### src/rtl/freq_tick_gen_pkg.sv
// Shared constants for the tick generator: counter width, reset divisor and
// divisors for the standard board rates derived from the 50 MHz clock.
package freq_tick_pkg;

  localparam int CLK_HZ            = 50_000_000;
  localparam int CNT_W_DEFAULT     = 28;
  localparam int DEFAULT_DIV_VALUE = 25_000_000;

  // Divisor giving one tick per period of the requested tick rate.
  function automatic int hz_to_div(input int tick_hz);
    return CLK_HZ / tick_hz;
  endfunction

  localparam int DIV_MUX_95HZ  = hz_to_div(95);
  localparam int DIV_BLINK_2HZ = hz_to_div(2);
  localparam int DIV_TIMER_1HZ = hz_to_div(1);

endpackage

### src/rtl/freq_tick_gen_tick_channel.sv
// One divider channel: up-counter, active and pending divisor, registered
// one-cycle tick and a square output that toggles on every tick.
module tick_channel
  import freq_tick_pkg::*;
#(
  parameter int CNT_W       = CNT_W_DEFAULT,
  parameter int DEFAULT_DIV = DEFAULT_DIV_VALUE
) (
  input  logic             clock_in,
  input  logic             reset,
  input  logic             enable,
  input  logic             sync_clear,
  input  logic             load_en,
  input  logic [CNT_W-1:0] load_value,
  output logic             tick,
  output logic             square,
  output logic             pending
);

  logic [CNT_W-1:0] count_reg, count_next;
  logic [CNT_W-1:0] div_reg, div_next;
  logic [CNT_W-1:0] pend_div_reg, pend_div_next;
  logic             pending_reg, pending_next;
  logic             tick_reg, tick_next;
  logic             square_reg, square_next;
  logic             halted;
  logic             terminal;

  assign halted   = (div_reg == '0);
  assign terminal = (count_reg == div_reg - CNT_W'(1));

  always_comb begin
    count_next    = count_reg;
    div_next      = div_reg;
    pend_div_next = pend_div_reg;
    pending_next  = pending_reg;
    tick_next     = 1'b0;
    square_next   = square_reg;

    if (sync_clear) begin
      count_next  = '0;
      square_next = 1'b0;
      if (load_en) begin
        div_next     = load_value;
        pending_next = 1'b0;
      end else if (pending_reg) begin
        div_next     = pend_div_reg;
        pending_next = 1'b0;
      end
    end else if (!enable || halted) begin
      // An idle channel has no period in flight, so a new divisor can land now.
      if (load_en) begin
        div_next     = load_value;
        count_next   = '0;
        pending_next = 1'b0;
      end else if (halted) begin
        count_next = '0;
      end
    end else if (terminal) begin
      count_next  = '0;
      tick_next   = 1'b1;
      square_next = ~square_reg;
      if (load_en) begin
        div_next     = load_value;
        pending_next = 1'b0;
      end else if (pending_reg) begin
        div_next     = pend_div_reg;
        pending_next = 1'b0;
      end
    end else begin
      count_next = count_reg + CNT_W'(1);
      if (load_en) begin
        pend_div_next = load_value;
        pending_next  = 1'b1;
      end
    end
  end

  always_ff @(posedge clock_in) begin
    if (reset) begin
      count_reg    <= '0;
      div_reg      <= CNT_W'(DEFAULT_DIV);
      pend_div_reg <= '0;
      pending_reg  <= 1'b0;
      tick_reg     <= 1'b0;
      square_reg   <= 1'b0;
    end else begin
      count_reg    <= count_next;
      div_reg      <= div_next;
      pend_div_reg <= pend_div_next;
      pending_reg  <= pending_next;
      tick_reg     <= tick_next;
      square_reg   <= square_next;
    end
  end

  assign tick    = tick_reg;
  assign square  = square_reg;
  assign pending = pending_reg;

endmodule

### src/rtl/freq_tick_gen.sv
// Multi-channel programmable tick generator; ticks are clock enables for
// downstream timers, never clocks.
module freq_tick_gen
  import freq_tick_pkg::*;
#(
  parameter int NUM_CH      = 4,
  parameter int CNT_W       = CNT_W_DEFAULT,
  parameter int DEFAULT_DIV = DEFAULT_DIV_VALUE,
  parameter int SEL_W       = (NUM_CH > 1) ? $clog2(NUM_CH) : 1
) (
  input  logic              clock_in,
  input  logic              reset,
  input  logic [NUM_CH-1:0] ch_enable,
  input  logic              sync_clear,
  input  logic              div_load,
  input  logic [SEL_W-1:0]  div_sel,
  input  logic [CNT_W-1:0]  div_value,
  output logic [NUM_CH-1:0] tick,
  output logic [NUM_CH-1:0] square,
  output logic [NUM_CH-1:0] div_pending
);

  logic [NUM_CH-1:0] load_en;

  // Selects beyond NUM_CH match no channel, so such loads are dropped.
  for (genvar gi = 0; gi < NUM_CH; gi++) begin : g_ch
    assign load_en[gi] = div_load && (int'(div_sel) == gi);

    tick_channel #(
      .CNT_W      (CNT_W),
      .DEFAULT_DIV(DEFAULT_DIV)
    ) u_channel (
      .clock_in  (clock_in),
      .reset     (reset),
      .enable    (ch_enable[gi]),
      .sync_clear(sync_clear),
      .load_en   (load_en[gi]),
      .load_value(div_value),
      .tick      (tick[gi]),
      .square    (square[gi]),
      .pending   (div_pending[gi])
    );
  end

endmodule

### config.mk
export PLATFORM = asap7
export DESIGN_NAME = freq_tick_gen
export DESIGN_NICKNAME = d
export VERILOG_FILES = /design/src/rtl/freq_tick_gen_pkg.sv /design/src/rtl/freq_tick_gen_tick_channel.sv /design/src/rtl/freq_tick_gen.sv
export SDC_FILE = /design/constraint.sdc
export NUM_CORES = 1
export LEC_CHECK = 0
export ABC_AREA = 1
export BUFFER_PORTS_ARGS = -buffer_cell BUFx2_ASAP7_75t_R
export CAP_MARGIN = 30
export CORE_ASPECT_RATIO = 1.25
export CORE_MARGIN = 1
export CORE_UTILIZATION = 43
export CORNER = TC
export CTS_CLUSTER_DIAMETER = 40
export CTS_CLUSTER_SIZE = 40
export DETAILED_ROUTE_END_ITERATION = 12
export PLACE_DENSITY = 0.6
export SLEW_MARGIN = 20
export SYNTH_ARGS = -nofsm -noshare
export SYNTH_HDL_FRONTEND = slang
export SYNTH_SLANG_ARGS = --single-unit
export TNS_END_PERCENT = 50
### constraint.sdc
# times in ps, capacitances in fF
create_clock -name clock_in -period 530 [get_ports clock_in]
set_input_delay 53 -clock clock_in [delete_from_list [all_inputs] [get_ports clock_in]]
set_output_delay 53 -clock clock_in [all_outputs]
set_load 2 [all_outputs]
==> results of run 1 <==
[cells by family after synthesis]
logic type,after synthesis
AO/OA/AOI/OAI,671
XOR/XNOR,244
AND/OR/NAND/NOR,1313
buffers and inverters,562
flip-flops,348
[layer usage]
layer	up-vias	GRT usage	share of wire
M4	83	0.00712	0.041
M5	2	0.0130	0.018
M7	-	0	0
M1	9959	-	-
M2	13786	0.207	0.39
M6	0	0	0.0014
M3	658	0.213	0.55
[placed cells by master, fill, tap and decap left out, types with 85 or more instances in the layout]
cell / Yosys / layout
DFFHQNx1: 348 / 348
XOR2x2: 180 / 180
INVx1: 368 / 362
AND2x2: 108 / 108
NOR2x1: 351 / 351
AND3x1: 85 / 85
NAND2x1: 432 / 432
OAI21x1: 212 / 212
AOI21x1: 242 / 242
AO22x1: 101 / 101
NAND3x1: 149 / 149
[power by group]
group          total [mW]  switching [mW]  leakage, nW  internal [mW]
combinational       0.325           0.206          253          0.120
sequential          0.816          0.0218         76.3          0.794
clock               0.405           0.251         6.09          0.154
[tightest hold or removal path, delay by kind of cell]
family | cells | cell delay, ps
buffers and inverters | 1 | 28
AND/OR/NAND/NOR | 1 | 25
AO/OA/AOI/OAI | 1 | 11
[final timing paths]
check | end | startpoint | slack [ps] | cells past startpoint
worst max-delay path | g_ch[3].u_channel.pend_div_reg[15]$_SDFFE_PP0P_ | g_ch[3].u_channel.div_reg[1]$_SDFFE_PP0P_ | 28 | 14
worst min-delay path | g_ch[0].u_channel.pend_div_reg[20]$_SDFFE_PP0P_ | div_value[20] | 7 | 3
worst max register to register | g_ch[3].u_channel.pend_div_reg[15]$_SDFFE_PP0P_ | g_ch[3].u_channel.div_reg[1]$_SDFFE_PP0P_ | 28 | 14
worst min register to register | g_ch[3].u_channel.square$_SDFFE_PP0P_ | g_ch[3].u_channel.square$_SDFFE_PP0P_ | 59 | 1
[area by class of cell]
cell class | count | area, um^2 | area share
Clock buffer | 13 | 3.73 | 0.00953
Clock inverter | 1 | 0.350 | 0.000893
Multi-Input combinational cell | 2228 | 250 | 0.637
Inverter | 375 | 16.6 | 0.0425
Timing Repair Buffer | 115 | 11.1 | 0.0282
Tap cell | 308 | 8.98 | 0.0229
Sequential cell | 348 | 101 | 0.259
[per-stage QoR]
stage                     setup WS (ps)  hold slack [ps]   util  area (um^2)  instances
final                              28.2             7.13  0.442          392       3388
after global routing               8.45             2.86  0.442          392       3388
after CTS                          30.0             7.14  0.441          391       3386
after detailed placement           45.6             60.6  0.437          387       3371
after global placement             50.5             59.4  0.437          387       3371
after floorplan                    66.6             57.8      -          385       3138
==> out/qor.yml, run 1 <==
grt_setup_unrepaired: "no"
die_w_um: 28.7
fill_cells: 4498
worstPathArrival_ps: 570
cts.clk_slew.worst_paths_ps: 40
grt_pass1_wl_mm: 12.3
synth.most_common_cell: "NAND2x1"
antenna_cells: 0
core_um2: 886
worst_slew_pin_slew_ps: 227
grt_pass1_vias: 23389
layout-drive-gt1-share: 0.196
p_leak_nw: 335
holdBufCountCts: 1
synth_comb_area_leader: "simple AND/OR/NAND/NOR gates"
vias: 24488
synth_top_area_share: 0.264
peakVddDrop_mv: 2.38
setup-violations-final: 0
netlist_instances: 3138
nNetsFinal: 3118
cp_slowest_stage_delay_ps: 77
num_rows: 123
io_pins: 50
cpLargestDelayFamily: "simple AND/OR/NAND/NOR gates"
synth.net_count: 3176
start_util: 0.434
vias_per_cell: 7.23
hold_violations: 0
wirelength_mm: 7.89
m2_length_mm: 3.09
post_cts_resized: 0
initialDrtViolationCount: 324
max_freq_mhz: 1990
drv_cap: 0
io_buffers: 49
crit_type: "flop to flop"
cts_root_buf: "BUFx8"
grt.total_usage: 0.0922
synthXorXnorAreaFrac: 0.102
cp.required_ps: 599
die-area_um2: 1020
status: "complete, no violations"
start_kind: "flop"
ys_seq_area_frac: 0.264
crit_buf_inv: 1
synth_cell_types: 39
die_h_um: 35.4
grt_max_degree: 89
slowest_stage: "DFFHQNx1"
clock_latency_ps: 90
dr_wl_m3_mm: 4.33
cts_buffer_depth: 3
synth_commonest_cells: "432 x NAND2x1, 368 x INVx1, 351 x NOR2x1"
wl_m4_um: 324
report.power.total_mw: 1.55
synth_area_um2: 385
synth_fa_ha_area_frac: 0
finalWeightedCongestion: 0.574
synth_simple_gate_area_frac: 0.344
ys_warn_count: 1
ys_ff_latch: 348
ant_nets: 0
end_kind: "flop"
p_per_area_nw_per_um2: 3950
drc: 0
numCtsBuffers: 12
cts_setup_buffers: 0
first_pass_iters: 4
dpl.hpwl_mm: 6.04
async_flop_share: 0
synthTopCellsByArea: "DFFHQNx1 26%, NAND2x1 9.8%, NOR2x1 8.0%"
synthFlopType: "DFFHQNx1"
syn_area_per_cell_um2: 0.123
timing.final.crit_share: 0.947
crit_chain: "NAND2x2 > NOR2x2 > NAND2x2 > NOR2x2 > NAND2x2 > XOR2x1 > XOR2x1 > NAND2x1 > NOR2x2 > AOI21x1 > NAND2x1 > BUFx6f > OAI21x1 > AOI21x1"
finClkSkew_ps: 10.4
wire_per_inst_um: 2.33
cts_max_level: 1
cts_tree: "done"
max-slew-margin-rel: 0.292
hold_path.class: "input port to flop"
grt_overflow: 0
cts.sinks: 348
drv_slew: 0
synth_top_cell_by_area: "DFFHQNx1"
cp_max_fo: 15
synthToLayoutAreaGrowth_pct: 1.87
post-route-min-period_ps: 502
synth_compound_area_frac: 0.203
setup_tns_ps: 0
Power figures use the tool's default switching activity.
==> inputs of run 2 (changes only) <==
--- a/config.mk
+++ b/config.mk
@@ -5,7 +5,6 @@
 export SDC_FILE = /design/constraint.sdc
 export NUM_CORES = 1
 export LEC_CHECK = 0
-export ABC_AREA = 1
 export BUFFER_PORTS_ARGS = -buffer_cell BUFx2_ASAP7_75t_R
 export CAP_MARGIN = 30
 export CORE_ASPECT_RATIO = 1.25
==> run 2 against run 1 <==
- final cell count down 26%
- critical endpoint is now g_ch[2].u_channel.pend_div_reg[14]$_SDFFE_PP0P_
- critical path depth shrank 5
- worst setup slack worse by 15 ps
- clock power down 2%
- largest cell class unchanged
- non-clock buffer count increased by 9
- clock skew increased by 0.64 ps
==> out/qor.yml, run 2 <==
max-slew-margin-rel: 0.373
ff2ff_path_depth: 9
synth.net_count: 2374
final_cell_count_no_fill: 2522
ant_nets: 0
ys_warn_count: 1
wire_per_inst_um: 2.55
start_kind: "flop"
final_common_cell: "DFFHQNx1"
post-route-min-period_ps: 516
ys_seq_area_frac: 0.334
r2r_end: "g_ch[2].u_channel.pend_div_reg[14]$_SDFFE_PP0P_"
worstReg2RegStart: "g_ch[2].u_channel.div_reg[2]$_SDFFE_PP0P_"
final_cell_mix: "348 x DFFHQNx1, 276 x NAND2x1, 161 x OA211x2"
hp-start: "ch_enable[1]"
post_cts_resized: 0
antenna_cells: 0
vias: 20689
synth.most_common_cell: "DFFHQNx1"
io_pins: 50
max_freq_mhz: 1940
wl_m4_um: 416
layout-drive-gt1-share: 0.326
setup_tns_ps: 0
r2r_setup_slack_ps: 14
die_w_um: 25.8
crit_type: "flop to flop"
synth_commonest_cells: "348 x DFFHQNx1, 276 x NAND2x1, 161 x OA211x2"
cp.required_ps: 600
grt_overflow: 0
synth_area_um2: 304
cts_tree: "done"
die_h_um: 31.7
grt_max_degree: 89
finalWeightedCongestion: 0.607
synth_cell_types: 43
wirelength_mm: 6.43
grt_setup_unrepaired: "no"
num_rows: 109
place_inst: 2508
vias_per_cell: 8.20
dp_slack_ps: 22.7
min_to: "g_ch[1].u_channel.pending$_SDFFE_PP0P_"
synthFlopType: "DFFHQNx1"
io_buffers: 49
initialDrtViolationCount: 582
netlist_instances: 2336
cts_buffer_depth: 3
cp_max_fo: 56
worstPathArrival_ps: 586
core_um2: 698
die-area_um2: 817
m2_length_mm: 2.51
hold_depth: 3
holdBufCountCts: 0
dpl.hpwl_mm: 4.61
drc: 0
clock_latency_ps: 89
grt_pass1_wl_mm: 9.87
synth_top_cell_by_area: "DFFHQNx1"
cts_max_level: 1
synth_top_area_share: 0.334
ys_ff_latch: 348
p_per_area_nw_per_um2: 4710
finClkSkew_ps: 11.0
p_leak_nw: 293
status: "complete, no violations"
worst_slew_pin_slew_ps: 201
drv_cap: 0
postPlaceCellArea_um2: 307
end_kind: "flop"
nNetsFinal: 2342
synthToLayoutAreaGrowth_pct: 2.46
synthTopCellsByArea: "DFFHQNx1 33%, NAND2x1 7.9%, XNOR2x2 7.4%"
cts.clk_slew.worst_paths_ps: 27
timing.final.crit_share: 0.974
fill_cells: 3447
setup_ws_ps: 13.6
cts_setup_buffers: 0
cts.sinks: 348
drv_slew: 0
syn_area_per_cell_um2: 0.130
grt_pass1_vias: 18616
stdcell_area_um2: 311
setup-violations-final: 0
hold_violations: 0
start_util: 0.435
peakVddDrop_mv: 2.64
grt.total_usage: 0.0918
dr_wl_m3_mm: 3.42
numCtsBuffers: 12
first_pass_iters: 4
cts_root_buf: "BUFx8"
async_flop_share: 0
hold_path.class: "input port to flop"
==> run 2: cell count changes after synthesis, sizes merged, moves of 65 or more <==
| cell | previous run | this run |
|---|---|---|
| NOR2 | 381 | 23 |
| INV | 375 | 157 |
| AOI21 | 242 | 28 |
| NAND2 | 463 | 277 |
| OAI21 | 212 | 35 |
| OA211 | 0 | 161 |
| NAND3 | 150 | 12 |
| OR3 | 34 | 143 |
| AO22 | 101 | 2 |
| XOR2 | 183 | 91 |
| XNOR2 | 61 | 140 |
| AND3 | 85 | 159 |
| AO21 | 51 | 116 |
==> run 2: cell families (layout without fill, tap and decap cells) <==
group,after synthesis,after routing,share of synthesized area
AND/OR/NAND/NOR,987,987,0.307
AO/OA/AOI/OAI,441,441,0.168
flip-flops,348,348,0.334
buffers and inverters,327,295,0.0685
XOR/XNOR,231,231,0.122
adder cells (fa/ha/maj),2,2,0.000864
==> run 2: per-stage QoR <==
| stage | hold slack (ps) | utilization | total power, mW |
|---|---|---|---|
| final | 9.41 | 0.446 | 1.47 |
| after global routing | 4.95 | 0.446 | 1.50 |
| after CTS | 6.16 | 0.446 | 1.47 |
| after detailed placement | 72.1 | 0.440 | 1.10 |
| after global placement | 71.5 | 0.440 | 1.10 |
| after floorplan | 68.5 | - | 1.06 |
==> run 2: routing by layer <==
layer / part of all wire / GRT usage
M3: 0.53 / 0.206
M7: 0 / 0
M2: 0.39 / 0.213
M5: 0.014 / 0.0120
M4: 0.065 / 0.00961
M6: 0 / 0
==> run 2: worst max-delay path by stage <==
stage / slack (ps) / to / startpoint
2_1_floorplan: 31 / g_ch[2].u_channel.div_reg[10]$_SDFFE_PP0P_ / g_ch[2].u_channel.div_reg[4]$_SDFFE_PP0P_
3_3_place_gp: 26 / g_ch[3].u_channel.div_reg[25]$_SDFFE_PP0P_ / g_ch[3].u_channel.div_reg[4]$_SDFFE_PP0P_
3_5_place_dp: 23 / g_ch[3].u_channel.div_reg[25]$_SDFFE_PP0P_ / g_ch[3].u_channel.div_reg[4]$_SDFFE_PP0P_
4_1_cts: 20 / g_ch[0].u_channel.div_reg[15]$_SDFFE_PP0P_ / g_ch[0].u_channel.div_reg[2]$_SDFFE_PP0P_
5_1_grt: 7 / g_ch[3].u_channel.div_reg[9]$_SDFFE_PP0P_ / g_ch[3].u_channel.div_reg[4]$_SDFFE_PP0P_
6_report: 14 / g_ch[2].u_channel.pend_div_reg[14]$_SDFFE_PP0P_ / g_ch[2].u_channel.div_reg[2]$_SDFFE_PP0P_
==> run 2: final cells by class <==
type | count | area (um^2) | area share
Sequential cell | 348 | 101 | 0.326
Clock inverter | 1 | 0.350 | 0.00112
Clock buffer | 13 | 3.73 | 0.0120
Tap cell | 218 | 6.36 | 0.0204
Inverter | 157 | 6.90 | 0.0222
Timing Repair Buffer | 124 | 10.9 | 0.0350
Multi-Input combinational cell | 1661 | 182 | 0.583
==> run 2: where the power goes <==
part	switching, mW	total [mW]	internal, mW	leakage, nW
clock network	0.244	0.398	0.154	6.09
logic	0.125	0.243	0.117	210
registers	0.0238	0.825	0.801	76.3
==> run 2: critical path, stage by stage (launching register included) <==
cell      delay (ps)
DFFHQNx1          73
AND4x1            43
AND5x1            55
AND4x1            38
XNOR2x2           36
OR5x1             47
OR5x1             64
NAND3x1           24
BUFx6f            36
OA211x2           48
==> inputs of run 3 (changes only) <==
--- a/config.mk
+++ b/config.mk
@@ -11,10 +11,11 @@
 export CORE_MARGIN = 1
 export CORE_UTILIZATION = 43
 export CORNER = TC
-export CTS_CLUSTER_DIAMETER = 40
+export CTS_CLUSTER_DIAMETER = 20
 export CTS_CLUSTER_SIZE = 40
 export DETAILED_ROUTE_END_ITERATION = 12
 export PLACE_DENSITY = 0.6
+export REMOVE_ABC_BUFFERS = 1
 export SLEW_MARGIN = 20
 export SYNTH_ARGS = -nofsm -noshare
 export SYNTH_HDL_FRONTEND = slang
==> run 3 against run 2 <==
- sequential share of layout area decreased by 0.10 points
- largest power group unchanged
- clock skew up 2.7 ps
- combinational power about the same
- non-clock buffer count grew 11
- critical path type unchanged
- die area stayed put
==> out/qor.yml, run 3 (same netlist as run 2, synthesis figures left out) <==
die_w_um: 25.8
cts_tree: "done"
place_inst: 2519
cts_buffer_depth: 3
grt_pass1_vias: 18786
post-route-min-period_ps: 518
hold_violations: 0
cp_slowest_stage_delay_ps: 71
post_cts_resized: 0
start_kind: "flop"
fill_cells: 3487
grt_overflow: 0
cp_max_fo: 17
finalWeightedCongestion: 0.568
core_um2: 698
max_freq_mhz: 1930
num_rows: 109
drc: 0
use_m2: 0.210
report.power.total_mw: 1.47
final_cell_mix: "348 x DFFHQNx1, 276 x NAND2x1, 161 x OA211x2"
final_cell_count_no_fill: 2533
worstSetupStartpoint: "g_ch[3].u_channel.div_reg[3]$_SDFFE_PP0P_"
register_area_um2: 101
die_h_um: 31.7
finClkSkew_ps: 13.7
vias_per_cell: 8.19
crit_type: "flop to flop"
stdcell_area_um2: 312
vias: 20736
cp.required_ps: 607
holdBufCountCts: 0
hp-start: "div_value[19]"
p_per_area_nw_per_um2: 4700
die-area_um2: 817
status: "complete, no violations"
cts_max_level: 1
dpl.hpwl_mm: 4.69
grt_pass1_wl_mm: 10.0
cts.sinks: 348
crit_chain: "AND5x2 > BUFx3 > AND5x1 > OR2x2 > AND4x1 > AND5x1 > AND5x1 > OR4x2 > BUFx6f > NAND2x1 > OA211x2"
postPlaceCellArea_um2: 308
worstReg2RegStart: "g_ch[3].u_channel.div_reg[3]$_SDFFE_PP0P_"
grt_use_m4: 0.00816
hold_path.class: "input port to flop"
initialDrtViolationCount: 581
io_buffers: 49
wirelength_mm: 6.51
cpMostUsedCell: "AND5x1"
cts_setup_buffers: 0
timing.final.crit_share: 0.978
end_kind: "flop"
drv_cap: 0
final_common_cell: "DFFHQNx1"
slowest_stage: "DFFHQNx1"
ant_nets: 0
max-slew-margin-rel: 0.395
numCtsBuffers: 12
wire_per_inst_um: 2.57
start_util: 0.435
worstPathArrival_ps: 595
antenna_cells: 0
peakVddDrop_mv: 2.67
cts_root_buf: "BUFx8"
grt_max_degree: 89
synthToLayoutAreaGrowth_pct: 2.77
use_m3: 0.212
cts.clk_slew.worst_paths_ps: 42
holdWs_ps: 8.39
io_pins: 50
layout-drive-gt1-share: 0.329
p_leak_nw: 295
multi_input_area_um2: 182
busiest_layer: "M3"
nNetsFinal: 2353
clock_latency_ps: 91
first_pass_iters: 4
worst_slew_pin_slew_ps: 194
setup-violations-final: 0
fin_util: 0.447
drv_slew: 0
grt_setup_unrepaired: "no"
grt.total_usage: 0.0928
## run 3: changes by cell type in the layout (fill, tap and decap cells not counted)
cell and change:
BUFx3 +9, BUFx10 -2, BUFx6f +4
## run 3: final cells by class
cell class                      count  area share
Sequential cell                   348       0.325
Multi-Input combinational cell   1661       0.581
Clock buffer                       13      0.0120
Timing Repair Buffer              135      0.0380
Inverter                          157      0.0221
Tap cell                          218      0.0204
Clock inverter                      1     0.00112
## run 3: critical path, delay by kind of cell, from the launching register on
kind                   cells  cell delay (ps)
buffers and inverters      2               70
and+or+nand+nor            8              316
DFF                        1               71
AOI/OAI and AO/OA          1               35
## run 3: worst paths after layout
path	to	slack, ps	cells after the start
worst max register to register	g_ch[3].u_channel.pend_div_reg[19]$_SDFFE_PP0P_	12	11
worst min-delay path	g_ch[0].u_channel.pend_div_reg[19]$_SDFFE_PP0P_	8	2
worst max-delay path	g_ch[3].u_channel.pend_div_reg[19]$_SDFFE_PP0P_	12	11
worst min register to register	g_ch[2].u_channel.pending$_SDFFE_PP0P_	68	2
## run 3: per-layer routing
metal  vias up  wire length, um  part of all wire
M7           -                0                 0
M5           0              128             0.020
M3         863             3510              0.54
M6           0                0                 0
M1        8125                -                 -
M4          89              340             0.052
M2       11659             2530              0.39
## run 3: power breakdown
part	internal [mW]	switching, mW	total, mW
Sequential	0.801	0.0224	0.823
Clock	0.154	0.246	0.400
Combinational	0.119	0.127	0.246
## run 3: per-stage QoR
stage / setup WS, ps / TNS (ps)
final: 11.5 / 0
after global routing: 2.94 / 0
after global placement: 29.3 / 0
after CTS: 17.3 / 0
after detailed placement: 25.9 / 0
after floorplan: -112 / -16647
